**config.mk**
```make
export PLATFORM = ihp-sg13g2
export DESIGN_NAME = mem_arbiter
export DESIGN_NICKNAME = d
export VERILOG_FILES = /design/src/rtl/mem_arbiter.sv
export SDC_FILE = /design/constraint.sdc
export NUM_CORES = 1
export LEC_CHECK = 0
export ABC_AREA = 0
export BUFFER_PORTS_ARGS = -buffer_cell sg13g2_buf_2
export CORE_AREA = 22 22 215 218
export CTS_BUF_LIST = sg13g2_buf_4 sg13g2_buf_8 sg13g2_buf_16
export DETAILED_ROUTE_END_ITERATION = 7
export DIE_AREA = 0 0 237 240
export GPL_TIMING_DRIVEN = 0
export PLACE_DENSITY = 0.79
export SETUP_SLACK_MARGIN = 0.05
export SYNTH_ARGS = -nofsm -noshare
export SYNTH_HDL_FRONTEND = slang
export SYNTH_SLANG_ARGS = --single-unit
```
**constraint.sdc**
```tcl
create_clock -name clk -period 8.6 [get_ports clk]
set_input_delay 0.86 -clock clk [delete_from_list [all_inputs] [get_ports clk]]
set_output_delay 0.86 -clock clk [all_outputs]
set_load 0.05 [all_outputs]
```
**src/rtl/mem_arbiter.sv**
```systemverilog
// mem_arbiter
//   Shares the single pmem/L2 line port between the instruction cache (read-only)
//   and the data cache (read/write). A registered grant FSM latches each request
//   so pmem sees stable signals for the whole transaction. D-cache has default
//   priority; a streak counter bounds consecutive D grants while an I request
//   waits, so the I-cache cannot starve.
//
//   Optional feature: define MEM_ARB_PERF_CNT_EN to add three 16-bit wrapping
//   performance counters (perf_i_grants, perf_d_grants, perf_conflicts).
//
// Ports
//   clk, reset              clock, asynchronous active-high reset
//   icache_pmem_*           I-cache side: read level + address in, resp/rdata out
//   dcache_pmem_*           D-cache side: read/write levels, address, wdata in,
//                           resp/rdata out
//   pmem_*                  memory side: read/write strobes, address, wdata out,
//                           resp/rdata in
//   perf_*                  (MEM_ARB_PERF_CNT_EN only) grant and conflict counters
module mem_arbiter #(
   parameter int unsigned ADDR_WIDTH   = 16,
   parameter int unsigned LINE_WIDTH   = 128,
   parameter int unsigned MAX_D_STREAK = 4
) (
   input  logic                  clk,
   input  logic                  reset,
   input  logic                  icache_pmem_read,
   input  logic [ADDR_WIDTH-1:0] icache_pmem_address,
   output logic                  icache_pmem_resp,
   output logic [LINE_WIDTH-1:0] icache_pmem_rdata,
   input  logic                  dcache_pmem_read,
   input  logic                  dcache_pmem_write,
   input  logic [ADDR_WIDTH-1:0] dcache_pmem_address,
   input  logic [LINE_WIDTH-1:0] dcache_pmem_wdata,
   output logic                  dcache_pmem_resp,
   output logic [LINE_WIDTH-1:0] dcache_pmem_rdata,
   output logic                  pmem_read,
   output logic                  pmem_write,
   output logic [ADDR_WIDTH-1:0] pmem_address,
   output logic [LINE_WIDTH-1:0] pmem_wdata,
   input  logic                  pmem_resp,
   input  logic [LINE_WIDTH-1:0] pmem_rdata
`ifdef MEM_ARB_PERF_CNT_EN
   ,
   output logic [15:0]           perf_i_grants,
   output logic [15:0]           perf_d_grants,
   output logic [15:0]           perf_conflicts
`endif
);

   localparam logic [1:0] s_idle    = 2'd0;
   localparam logic [1:0] s_serve_i = 2'd1;
   localparam logic [1:0] s_serve_d = 2'd2;
   localparam logic [1:0] s_release = 2'd3;

   localparam logic [3:0] MaxStreak = 4'(MAX_D_STREAK);

   logic [1:0]            state_q, state_d;
   logic [3:0]            streak_q, streak_d;
   logic                  lat_write_q;
   logic [ADDR_WIDTH-1:0] lat_addr_q;
   logic [LINE_WIDTH-1:0] lat_wdata_q;

   logic d_req;
   logic grant_d;
   logic grant_i;
   logic serve_i;
   logic serve_d;

   // Arbitration is only evaluated in s_idle; D wins unless the I-cache has
   // already waited through MAX_D_STREAK consecutive D grants.
   always_comb begin
      d_req   = dcache_pmem_read | dcache_pmem_write;
      grant_d = 1'b0;
      grant_i = 1'b0;
      if (state_q == s_idle) begin
         if (d_req && (!icache_pmem_read || (streak_q < MaxStreak))) begin
            grant_d = 1'b1;
         end else if (icache_pmem_read) begin
            grant_i = 1'b1;
         end
      end
   end

   always_comb begin
      state_d = state_q;
      case (state_q)
         s_idle: begin
            if (grant_d) begin
               state_d = s_serve_d;
            end else if (grant_i) begin
               state_d = s_serve_i;
            end
         end
         s_serve_i, s_serve_d: begin
            if (pmem_resp) begin
               state_d = s_release;
            end
         end
         s_release: state_d = s_idle;
         default:   state_d = s_idle;
      endcase
   end

   always_comb begin
      streak_d = streak_q;
      if (grant_i) begin
         streak_d = 4'd0;
      end else if (grant_d) begin
         if (icache_pmem_read) begin
            streak_d = (streak_q == MaxStreak) ? streak_q : streak_q + 4'd1;
         end else begin
            streak_d = 4'd0;
         end
      end
   end

   always_ff @(posedge clk or posedge reset) begin
      if (reset) begin
         state_q     <= s_idle;
         streak_q    <= 4'd0;
         lat_write_q <= 1'b0;
         lat_addr_q  <= '0;
         lat_wdata_q <= '0;
      end else begin
         state_q  <= state_d;
         streak_q <= streak_d;
         if (grant_d) begin
            // A simultaneous read+write from the D-cache is treated as a write.
            lat_write_q <= dcache_pmem_write;
            lat_addr_q  <= dcache_pmem_address;
            lat_wdata_q <= dcache_pmem_wdata;
         end else if (grant_i) begin
            lat_write_q <= 1'b0;
            lat_addr_q  <= icache_pmem_address;
            lat_wdata_q <= '0;
         end
      end
   end

   // pmem sees only the latched copy, so requesters may change or drop their
   // lines mid-transaction without disturbing memory.
   always_comb begin
      serve_i           = (state_q == s_serve_i);
      serve_d           = (state_q == s_serve_d);
      pmem_read         = serve_i | (serve_d & ~lat_write_q);
      pmem_write        = serve_d & lat_write_q;
      pmem_address      = lat_addr_q;
      pmem_wdata        = lat_wdata_q;
      icache_pmem_resp  = serve_i & pmem_resp;
      dcache_pmem_resp  = serve_d & pmem_resp;
      icache_pmem_rdata = pmem_rdata;
      dcache_pmem_rdata = pmem_rdata;
   end

`ifdef MEM_ARB_PERF_CNT_EN
   logic [15:0] perf_i_q;
   logic [15:0] perf_d_q;
   logic [15:0] perf_conf_q;
   logic        conflict;

   assign conflict = (state_q == s_idle) & icache_pmem_read & d_req;

   always_ff @(posedge clk or posedge reset) begin
      if (reset) begin
         perf_i_q    <= 16'd0;
         perf_d_q    <= 16'd0;
         perf_conf_q <= 16'd0;
      end else begin
         if (grant_i) begin
            perf_i_q <= perf_i_q + 16'd1;
         end
         if (grant_d) begin
            perf_d_q <= perf_d_q + 16'd1;
         end
         if (conflict) begin
            perf_conf_q <= perf_conf_q + 16'd1;
         end
      end
   end

   assign perf_i_grants  = perf_i_q;
   assign perf_d_grants  = perf_d_q;
   assign perf_conflicts = perf_conf_q;
`endif

endmodule

```
==> flow_metrics.env, run 1 <==
export IMPL_status="complete, but fails checks"
export IMPL_violations="fanout limit"
export IMPL_reg2reg_from="state_q[1]"
export IMPL_synthesis_nets=1091
export IMPL_tns_ns=0
export IMPL_drt_initial_drc_count=395
export IMPL_cts_tree="built"
export IMPL_wl_per_cell_um=38.0
export IMPL_multi_input_area_um2=3510
export IMPL_yosysSeqAreaShare_pct=54.7
export IMPL_hp_class="flop to flop"
export IMPL_cts_sinks=151
export IMPL_critical_path_class="input port to flop"
export IMPL_cp_start_kind="input port"
export IMPL_die_y_um=240
export IMPL_synth_comb_area_leader="buffers and inverters"
export IMPL_end_kind="flop"
export IMPL_totalWireLength_mm=56.4
export IMPL_peakVddDrop_v=0.00252
export IMPL_grt_pass1_wl_mm=74.4
export IMPL_min_to="streak_q[3]"
export IMPL_hold_slack_ns=0.282
export IMPL_layout_common_cells="buf_2 (582), buf_1 (317), dfrbpq_1 (151)"
export IMPL_max_stage_delay_ns=0.25
export IMPL_vias=7601
export IMPL_slowest_stage="buf_1"
export IMPL_critPathArrivalTime_ns=2.53
export IMPL_worstSkewPairLatency_ns=0.36
export IMPL_finClkSkew_ns=0.00329
export IMPL_antennaDiodeCount=0
export IMPL_synthMuxAreaShare_pct=0
export IMPL_antenna_found_initial=0
export IMPL_cts_htree_levels=5
export IMPL_layout_cells_non_filler=1484
export IMPL_worst_slew_pin_slew_ns=0.376
export IMPL_ys_types=23
export IMPL_cap_violations=0
export IMPL_die_w_um=237
export IMPL_cts_setup_buffers=0
export IMPL_cts_made_buffers=49
export IMPL_root_buffer="buf_8"
export IMPL_area_delta_synth_final_pct=52.8
export IMPL_via_per_inst=5.12
export IMPL_cts_buffer_depth=3
export IMPL_p_leak_nw=1200
export IMPL_rr_worst_depth=9
export IMPL_synth_cells=797
export IMPL_synth_simple_area_share_pct=10.9
export IMPL_ant_nets=0
export IMPL_clkSlewWorstSetupHoldPaths_ns=0.03
export IMPL_slew_limit_headroom_pct=85.0
export IMPL_grt_max_degree=17
export IMPL_drive_gt1_share_pct=44.1
export IMPL_place_inst=1426
export IMPL_regArea_um2=7400
export IMPL_synth_compound_area_share_pct=15.0
export IMPL_finalCriticalPeriod_ns=2.30
export IMPL_drcViolationCount=0
export IMPL_ff2ff_setup_slack_ns=6.82
export IMPL_synth_seq_cells=151
export IMPL_track_usage_pct=12.3
export IMPL_ios=698
export IMPL_finalHoldViolCount=0
export IMPL_cp_data_required_time_ns=8.83
export IMPL_critPathMostFrequentCell="buf_1"
export IMPL_hold_buffers=0
export IMPL_syn_mean_instance_area_um2=17.0
export IMPL_grt_overflow_total=0
export IMPL_drtPass1Iterations=4
export IMPL_post_cts_resized=0
export IMPL_dp_hpwl_mm=49.4
export IMPL_syn_area_um2=13500
export IMPL_fmax_mhz=435
export IMPL_rows=51
export IMPL_core_um2=37100
export IMPL_fp_dieArea_um2=56900
export IMPL_worstHoldStart="streak_q[3]"
export IMPL_final_setup_viol_count=0
export IMPL_critical_path_buf_inv_count=7
export IMPL_path_cells="buf_2 -> or2_1 -> o21ai_1 -> buf_8 -> buf_1 -> buf_16 -> buf_1 -> buf_4 -> buf_1 -> a22oi_1"
export IMPL_numPortBuffers=569
export IMPL_final_common_cell="buf_2"
export IMPL_min_period_over_period_pct=26.7
export IMPL_taps=0
export IMPL_maxSlewViolCount=0
export IMPL_drv_fanout=1
export IMPL_whs_path_depth=1
export IMPL_yosys_area_share_xor_xnor_pct=0
export IMPL_start_util_pct=36.5
export IMPL_gp_congestion=0.751
export IMPL_rsz0062_at_grt="no"
export IMPL_power_density_nw_per_um2=186
export IMPL_fillers=2064
export IMPL_fin_nets=1771
export IMPL_critPathMaxFanout=8
export IMPL_critPathTopFamily="buffers and inverters"
export IMPL_first_global_vias=7941
export IMPL_r2r_end="pmem_address[2]"
export IMPL_ys_warn_count=1
[synthesized netlist by cell type]
master / n / share of area, %
buf_2: 13 / 0.87
or2_1: 1 / 0.067
a21oi_1: 17 / 1.1
nor2_1: 3 / 0.16
buf_1: 257 / 14
a22oi_1: 17 / 1.4
buf_4: 3 / 0.32
nor2b_1: 3 / 0.20
o21ai_1: 5 / 0.34
a21o_1: 130 / 12
nand2_1: 18 / 0.97
dfrbpq_1: 151 / 55
nor2_2: 1 / 0.080
inv_1: 20 / 0.80
and2_1: 133 / 8.9
nand4_1: 1 / 0.080
buf_16: 2 / 0.67
nand2_2: 1 / 0.080
buf_8: 17 / 3.0
or3_1: 1 / 0.094
nor4_1: 1 / 0.080
nor3_1: 1 / 0.067
nand3_1: 1 / 0.067
[report_power, final]
part / switching [mW] / internal [mW]
Clock: 0.251 / 0.554
Combinational: 1.01 / 0.559
Sequential: 0.0923 / 1.37
Total: 1.35 / 2.49
[worst reg2reg max path, stage delays in order (launching register included)]
cell,delay [ns]
dfrbpq_1,0.21
nor2_1,0.06
o21ai_1,0.09
buf_8,0.13
buf_1,0.23
buf_16,0.14
buf_1,0.25
buf_4,0.20
buf_1,0.21
a22oi_1,0.13
[how the worst max path moves through the flow]
stage	to	depth (start not counted)	start	slack, ns
floorplan	lat_write_q	1	reset	4.96
global placement	pmem_address[1]	2	reset	3.86
global route	pmem_address[2]	10	dcache_pmem_read	6.14
CTS	pmem_address[2]	10	dcache_pmem_read	6.21
detailed placement	pmem_address[2]	10	dcache_pmem_read	5.86
finish	pmem_address[2]	10	dcache_pmem_read	6.30
[through the flow]
stage               cell area, µm²  total power [mW]  util, %  worst slack, ns
global route                 20700              3.98     55.7             6.14
detailed placement           19100              3.04     51.5             5.86
CTS                          20700              3.86     55.7             6.21
floorplan                    13500              2.52        -             4.96
finish                       20700              3.84     55.7             6.30
global placement             18700              2.98     50.4             3.86
[layout make-up]
class,instances,area share [%]
Buffer,292,12.2
Inverter,20,0.526
Clock buffer,49,7.27
Multi-Input combinational cell,334,17.0
Sequential cell,151,35.8
Clock inverter,9,0.237
Timing Repair Buffer,629,27.1
[cell families after synthesis]
group                  count (synthesis)
buffers and inverters                312
AO/OA/AOI/OAI                        169
AND/OR/NAND/NOR                      165
flip-flops                           151
[flip-flops by register name, indices dropped and copies added, names as in the netlist]
register      flops
pmem_wdata      128
state_q           2
lat_write_q       1
streak_q          4
pmem_address     16
[per-layer routing]
metal	vias to the layer above	global-route usage, %	wire length, µm
Metal5	-	0	4
Metal4	4	0.810	1370
Metal3	163	20.0	26200
Metal2	3621	29.3	28800
Metal1	3813	-	-
(Power assumes the default switching activity.)
==> run 2, diff against run 1 <==
- CORE_AREA: 22 22 215 218 -> default
- CORE_MARGIN: default -> 22
- CORE_UTILIZATION: default -> 37
- DIE_AREA: 0 0 237 240 -> default
- PLACE_DENSITY: 0.79 -> 0.83
- clock period: 8.6 -> 1.8 ns (I/O delays scaled with it)
==> flow_metrics.env, run 2 (same netlist as run 1, synthesis figures left out) <==
export IMPL_fin_nets=1912
export IMPL_pwr_share_clk_pct=20.8
export IMPL_gp_congestion=0.759
export IMPL_critical_path_class="flop to flop"
export IMPL_layout_common_cells="buf_2 (585), buf_1 (316), dfrbpq_1 (151)"
export IMPL_violations="fanout limit"
export IMPL_cts_htree_levels=5
export IMPL_ff2ff_setup_slack_ns=0.22
export IMPL_totalWireLength_mm=63.7
export IMPL_finalCriticalPeriod_ns=1.58
export IMPL_hp_class="input port to flop"
export IMPL_setup_slack_ns=0.218
export IMPL_wl_per_cell_um=39.2
export IMPL_switching_share_pct=36.0
export IMPL_power_frac_seq_pct=37.5
export IMPL_largest_reg_flops=128
export IMPL_start_util_pct=37.5
export IMPL_worstSkewPairLatency_ns=0.37
export IMPL_fp_dieArea_um2=55300
export IMPL_power_switching_mw=6.77
export IMPL_status="complete, but fails checks"
export IMPL_cts_sinks=151
export IMPL_combPwrFrac_pct=41.7
export IMPL_track_usage_pct=14.4
export IMPL_critPathArrivalTime_ns=1.82
export IMPL_intPower_mw=12.0
export IMPL_grt_pass1_wl_mm=85.1
export IMPL_place_area_um2=19100
export IMPL_taps=0
export IMPL_max_stage_delay_ns=0.20
export IMPL_multi_input_area_um2=3510
export IMPL_die_y_um=235
export IMPL_regArea_um2=7400
export IMPL_cts_tree="built"
export IMPL_p_leak_nw=1070
export IMPL_drcViolationCount=0
export IMPL_power_density_nw_per_um2=819
export IMPL_cap_violations=0
export IMPL_finClkSkew_ns=0.0111
export IMPL_antenna_found_initial=0
export IMPL_cts_setup_buffers=0
export IMPL_maxSlewViolCount=0
export IMPL_min_period_over_period_pct=87.9
export IMPL_area_delta_synth_final_pct=69.8
export IMPL_root_buffer="buf_8"
export IMPL_fin_util_pct=63.6
export IMPL_peakVddDrop_v=0.0110
export IMPL_layout_cells_non_filler=1625
export IMPL_slew_limit_headroom_pct=88.1
export IMPL_rows=50
export IMPL_antennaDiodeCount=0
export IMPL_place_inst=1428
export IMPL_cp_start_kind="flop"
export IMPL_place_worst_setup_slack_ns=-0.263
export IMPL_vias=8968
export IMPL_numPortBuffers=569
export IMPL_ios=698
export IMPL_drive_gt1_share_pct=40.6
export IMPL_cp_data_required_time_ns=2.04
export IMPL_fillers=1689
export IMPL_path_cells="o21ai_1 -> nand2_2 -> nor2_2 -> buf_4 -> buf_16 -> buf_2 -> buf_8 -> buf_1 -> a21o_1"
export IMPL_drt_initial_drc_count=687
export IMPL_final_common_cell="buf_2"
export IMPL_drtPass1Iterations=4
export IMPL_ant_nets=0
export IMPL_slowest_stage="buf_2"
export IMPL_critPathMaxFanout=8
export IMPL_final_setup_viol_count=0
export IMPL_tns_ns=0
export IMPL_die_w_um=235
export IMPL_cts_made_buffers=49
export IMPL_core_um2=36100
export IMPL_rr_worst_depth=9
export IMPL_end_kind="flop"
export IMPL_first_global_vias=8839
export IMPL_drv_fanout=1
export IMPL_cts_buffer_depth=3
export IMPL_hold_slack_ns=0.0125
export IMPL_via_per_inst=5.52
export IMPL_r2r_end="pmem_wdata[94]"
export IMPL_whs_path_depth=2
export IMPL_rsz0062_at_grt="no"
export IMPL_finalHoldViolCount=0
export IMPL_grt_max_degree=17
export IMPL_fmax_mhz=632
export IMPL_grt_overflow_total=0
export IMPL_clkSlewWorstSetupHoldPaths_ns=0.03
export IMPL_min_to="pmem_wdata[125]"
export IMPL_p_total_mw=18.8
export IMPL_worstHoldStart="dcache_pmem_wdata[125]"
export IMPL_worst_slew_pin_slew_ns=0.298
export IMPL_dp_hpwl_mm=48.9
export IMPL_reg2reg_from="streak_q[2]"
export IMPL_final_cell_area_um2=23000
-- run 2: cell types whose count changed in the layout (fill, tap and decap cells not counted) --
cell           before  now
inv_1              29   28
buf_1             317  316
buf_2             582  585
dlygate4sd3_1       0  139
inv_2               0    1
-- run 2: timing repair --
item                                    CTS  global route
hold buffers                            135             4
gates resized for setup                   2             1
hold endpoints to repair                135             4
endpoints found under the setup margin   69            28
-- run 2: power by group through the flow --
| stage | clock network, mW | logic (mW) | registers, mW |
|---|---|---|---|
| after global placement | 0 | 7.18 | 6.99 |
| after CTS | 3.88 | 7.71 | 7.00 |
| after detailed placement | 0 | 7.51 | 7.02 |
| after global routing | 4.08 | 8.23 | 7.14 |
| final | 3.90 | 7.85 | 7.05 |
| after floorplan | 0 | 2.90 | 9.14 |
-- run 2: worst max path at each step --
stage / startpoint / endpoint / slack, ns / depth (start not counted)
global placement: reset / pmem_address[6] / -0.53 / 2
detailed placement: dcache_pmem_write / pmem_address[0] / -0.26 / 10
CTS: state_q[0] / pmem_address[0] / 0.11 / 9
finish: streak_q[2] / pmem_wdata[94] / 0.22 / 9
global route: streak_q[2] / pmem_wdata[94] / 0.11 / 9
floorplan: reset / lat_write_q / 0.1 / 1
-- run 2: final cells by class --
| type | count | area share (%) |
|---|---|---|
| buffer | 292 | 11.0 |
| inverter | 20 | 0.482 |
| clock inverter | 9 | 0.213 |
| multi-input combinational | 334 | 15.3 |
| clock buffer | 49 | 6.55 |
| sequential | 151 | 32.2 |
| timing repair buffer | 770 | 34.3 |
-- run 2: metal layers --
layer	wire length (µm)	track usage, %	vias to the layer above
Metal1	-	-	4098
Metal2	32300	35.9	4455
Metal3	27900	21.9	415
Metal4	3580	1.46	0
Metal5	0	0	-
-- run 2: critical path, delay by kind of cell, from the launching register on --
family                 cells  cell delay [ns]
AOI/OAI and AO/OA          2             0.31
DFF                        1             0.18
buffers and inverters      5             0.70
and+or+nand+nor            2             0.27
==> run 3, diff against run 2 <==
- RECOVER_POWER: default -> 100
==> flow_metrics.env, run 3 (same netlist as run 1, synthesis figures left out) <==
export IMPL_metal4_length_mm=3.94
export IMPL_hold_slack_ns=0.0146
export IMPL_numPortBuffers=569
export IMPL_grt_max_degree=17
export IMPL_rr_worst_depth=9
export IMPL_wl_per_cell_um=39.0
export IMPL_gp_congestion=0.759
export IMPL_drive_gt1_share_pct=14.5
export IMPL_grt_pass1_wl_mm=85.1
export IMPL_critPathMaxFanout=8
export IMPL_totalWireLength_mm=63.4
export IMPL_dp_hpwl_mm=48.9
export IMPL_drcViolationCount=0
export IMPL_worst_slew_pin_slew_ns=0.302
export IMPL_end_kind="flop"
export IMPL_tns_ns=0
export IMPL_cts_tree="built"
export IMPL_fp_dieArea_um2=55300
export IMPL_core_um2=36100
export IMPL_critPathArrivalTime_ns=1.84
export IMPL_slew_limit_headroom_pct=88.0
export IMPL_critical_path_class="flop to flop"
export IMPL_final_setup_viol_count=0
export IMPL_finalCriticalPeriod_ns=1.59
export IMPL_cts_htree_levels=5
export IMPL_taps=0
export IMPL_final_common_cell="buf_1"
export IMPL_cap_violations=0
export IMPL_root_buffer="buf_8"
export IMPL_rows=50
export IMPL_cp_start_kind="flop"
export IMPL_rsz0062_at_grt="no"
export IMPL_violations="fanout limit"
export IMPL_fin_nets=1912
export IMPL_start_util_pct=37.5
export IMPL_cp_data_required_time_ns=2.05
export IMPL_r2r_end="pmem_wdata[30]"
export IMPL_cts_made_buffers=49
export IMPL_drt_initial_drc_count=774
export IMPL_layout_common_cells="buf_1 (738), buf_2 (175), dfrbpq_1 (151)"
export IMPL_grt_overflow_total=0
export IMPL_drv_fanout=1
export IMPL_area_delta_synth_final_pct=62.9
export IMPL_finClkSkew_ns=0.0110
export IMPL_cts_sinks=151
export IMPL_peakVddDrop_v=0.0111
export IMPL_fmax_mhz=628
export IMPL_antenna_found_initial=0
export IMPL_die_w_um=235
export IMPL_drtPass1Iterations=6
export IMPL_ios=698
export IMPL_wl_metal2_mm=31.8
export IMPL_die_y_um=235
export IMPL_vias=8970
export IMPL_status="complete, but fails checks"
export IMPL_largest_reg_flops=128
export IMPL_dr_wl_metal3_mm=27.6
export IMPL_worstHoldStart="dcache_pmem_wdata[125]"
export IMPL_antennaDiodeCount=0
export IMPL_min_to="pmem_wdata[125]"
export IMPL_ff2ff_setup_slack_ns=0.21
export IMPL_worstSkewPairLatency_ns=0.37
export IMPL_clkSlewWorstSetupHoldPaths_ns=0.03
export IMPL_p_leak_nw=1060
export IMPL_hp_class="input port to flop"
export IMPL_whs_path_depth=2
export IMPL_finalHoldViolCount=0
export IMPL_via_per_inst=5.52
export IMPL_min_period_over_period_pct=88.4
export IMPL_first_global_vias=8839
export IMPL_track_usage_pct=14.4
export IMPL_reg2reg_from="streak_q[2]"
export IMPL_power_density_nw_per_um2=826
export IMPL_ant_nets=0
export IMPL_cts_buffer_depth=3
export IMPL_maxSlewViolCount=0
## run 3: cell types whose count changed in the layout (fill, tap and decap cells not counted)
cell,delta
buf_8,-10
buf_1,+422
inv_2,-1
nor2_1,+1
inv_1,+1
buf_2,-410
nor2_2,-1
buf_4,-2
## run 3: critical path: stages (launching register included)
cell and delay (ns):
dfrbpq_1 0.18, o21ai_1 0.14, nand2_2 0.19, nor2_1 0.09, buf_4 0.12, buf_16 0.08, buf_2 0.15, buf_1 0.15
buf_1 0.21, a21o_1 0.17
## run 3: area by class of cell
cell class              instances  area, µm²
fillers                      2003      14100
flip-flops and latches        151       7400
repair buffers                770       7150
multi-input cells             334       3500
plain buffers                 292       2330
clock buffers                  49       1500
inverters                      20        109
clock inverters                 9       49.0
## run 3: metrics by stage
step / util (%) / instance area [µm²] / power (mW) / instances / worst slack [ns]
floorplan: - / 13500 / 12.0 / 797 / 0.0995
global placement: 51.8 / 18700 / 14.2 / 1366 / -0.534
detailed placement: 53.0 / 19100 / 14.5 / 1428 / -0.263
CTS: 63.4 / 22900 / 18.6 / 1621 / 0.111
global route: 61.1 / 22000 / 18.9 / 1625 / 0.104
finish: 61.1 / 22000 / 18.2 / 1625 / 0.208
## run 3: how the worst max path moves through the flow
stage                                 end         startpoint  depth (start not counted)
after global placement    pmem_address[6]              reset                          2
after detailed placement  pmem_address[0]  dcache_pmem_write                         10
final                      pmem_wdata[30]        streak_q[2]                          9
after CTS                 pmem_address[0]         state_q[0]                          9
after global routing       pmem_wdata[62]        streak_q[2]                          9
after floorplan               lat_write_q              reset                          1
## run 3: routing by layer
layer | track usage [%] | share of wire, % | vias to the layer above
Metal5 | 0 | 0.14 | -
Metal1 | - | - | 4099
Metal2 | 35.9 | 50 | 4412
Metal3 | 21.9 | 44 | 447
Metal4 | 1.46 | 6.2 | 12
## run 3: timing repair
action	in CTS	in global routing
gates resized for setup	2	1
setup buffers	0	0
hold endpoints to repair	135	4
setup endpoints to repair	69	28
hold buffers	135	4
## run 3: where the power goes
part	switching (mW)	internal [mW]	total (mW)
logic	4.99	2.29	7.28
clock network	1.26	2.65	3.91
registers	0.480	6.56	7.04
total	6.72	11.5	18.2
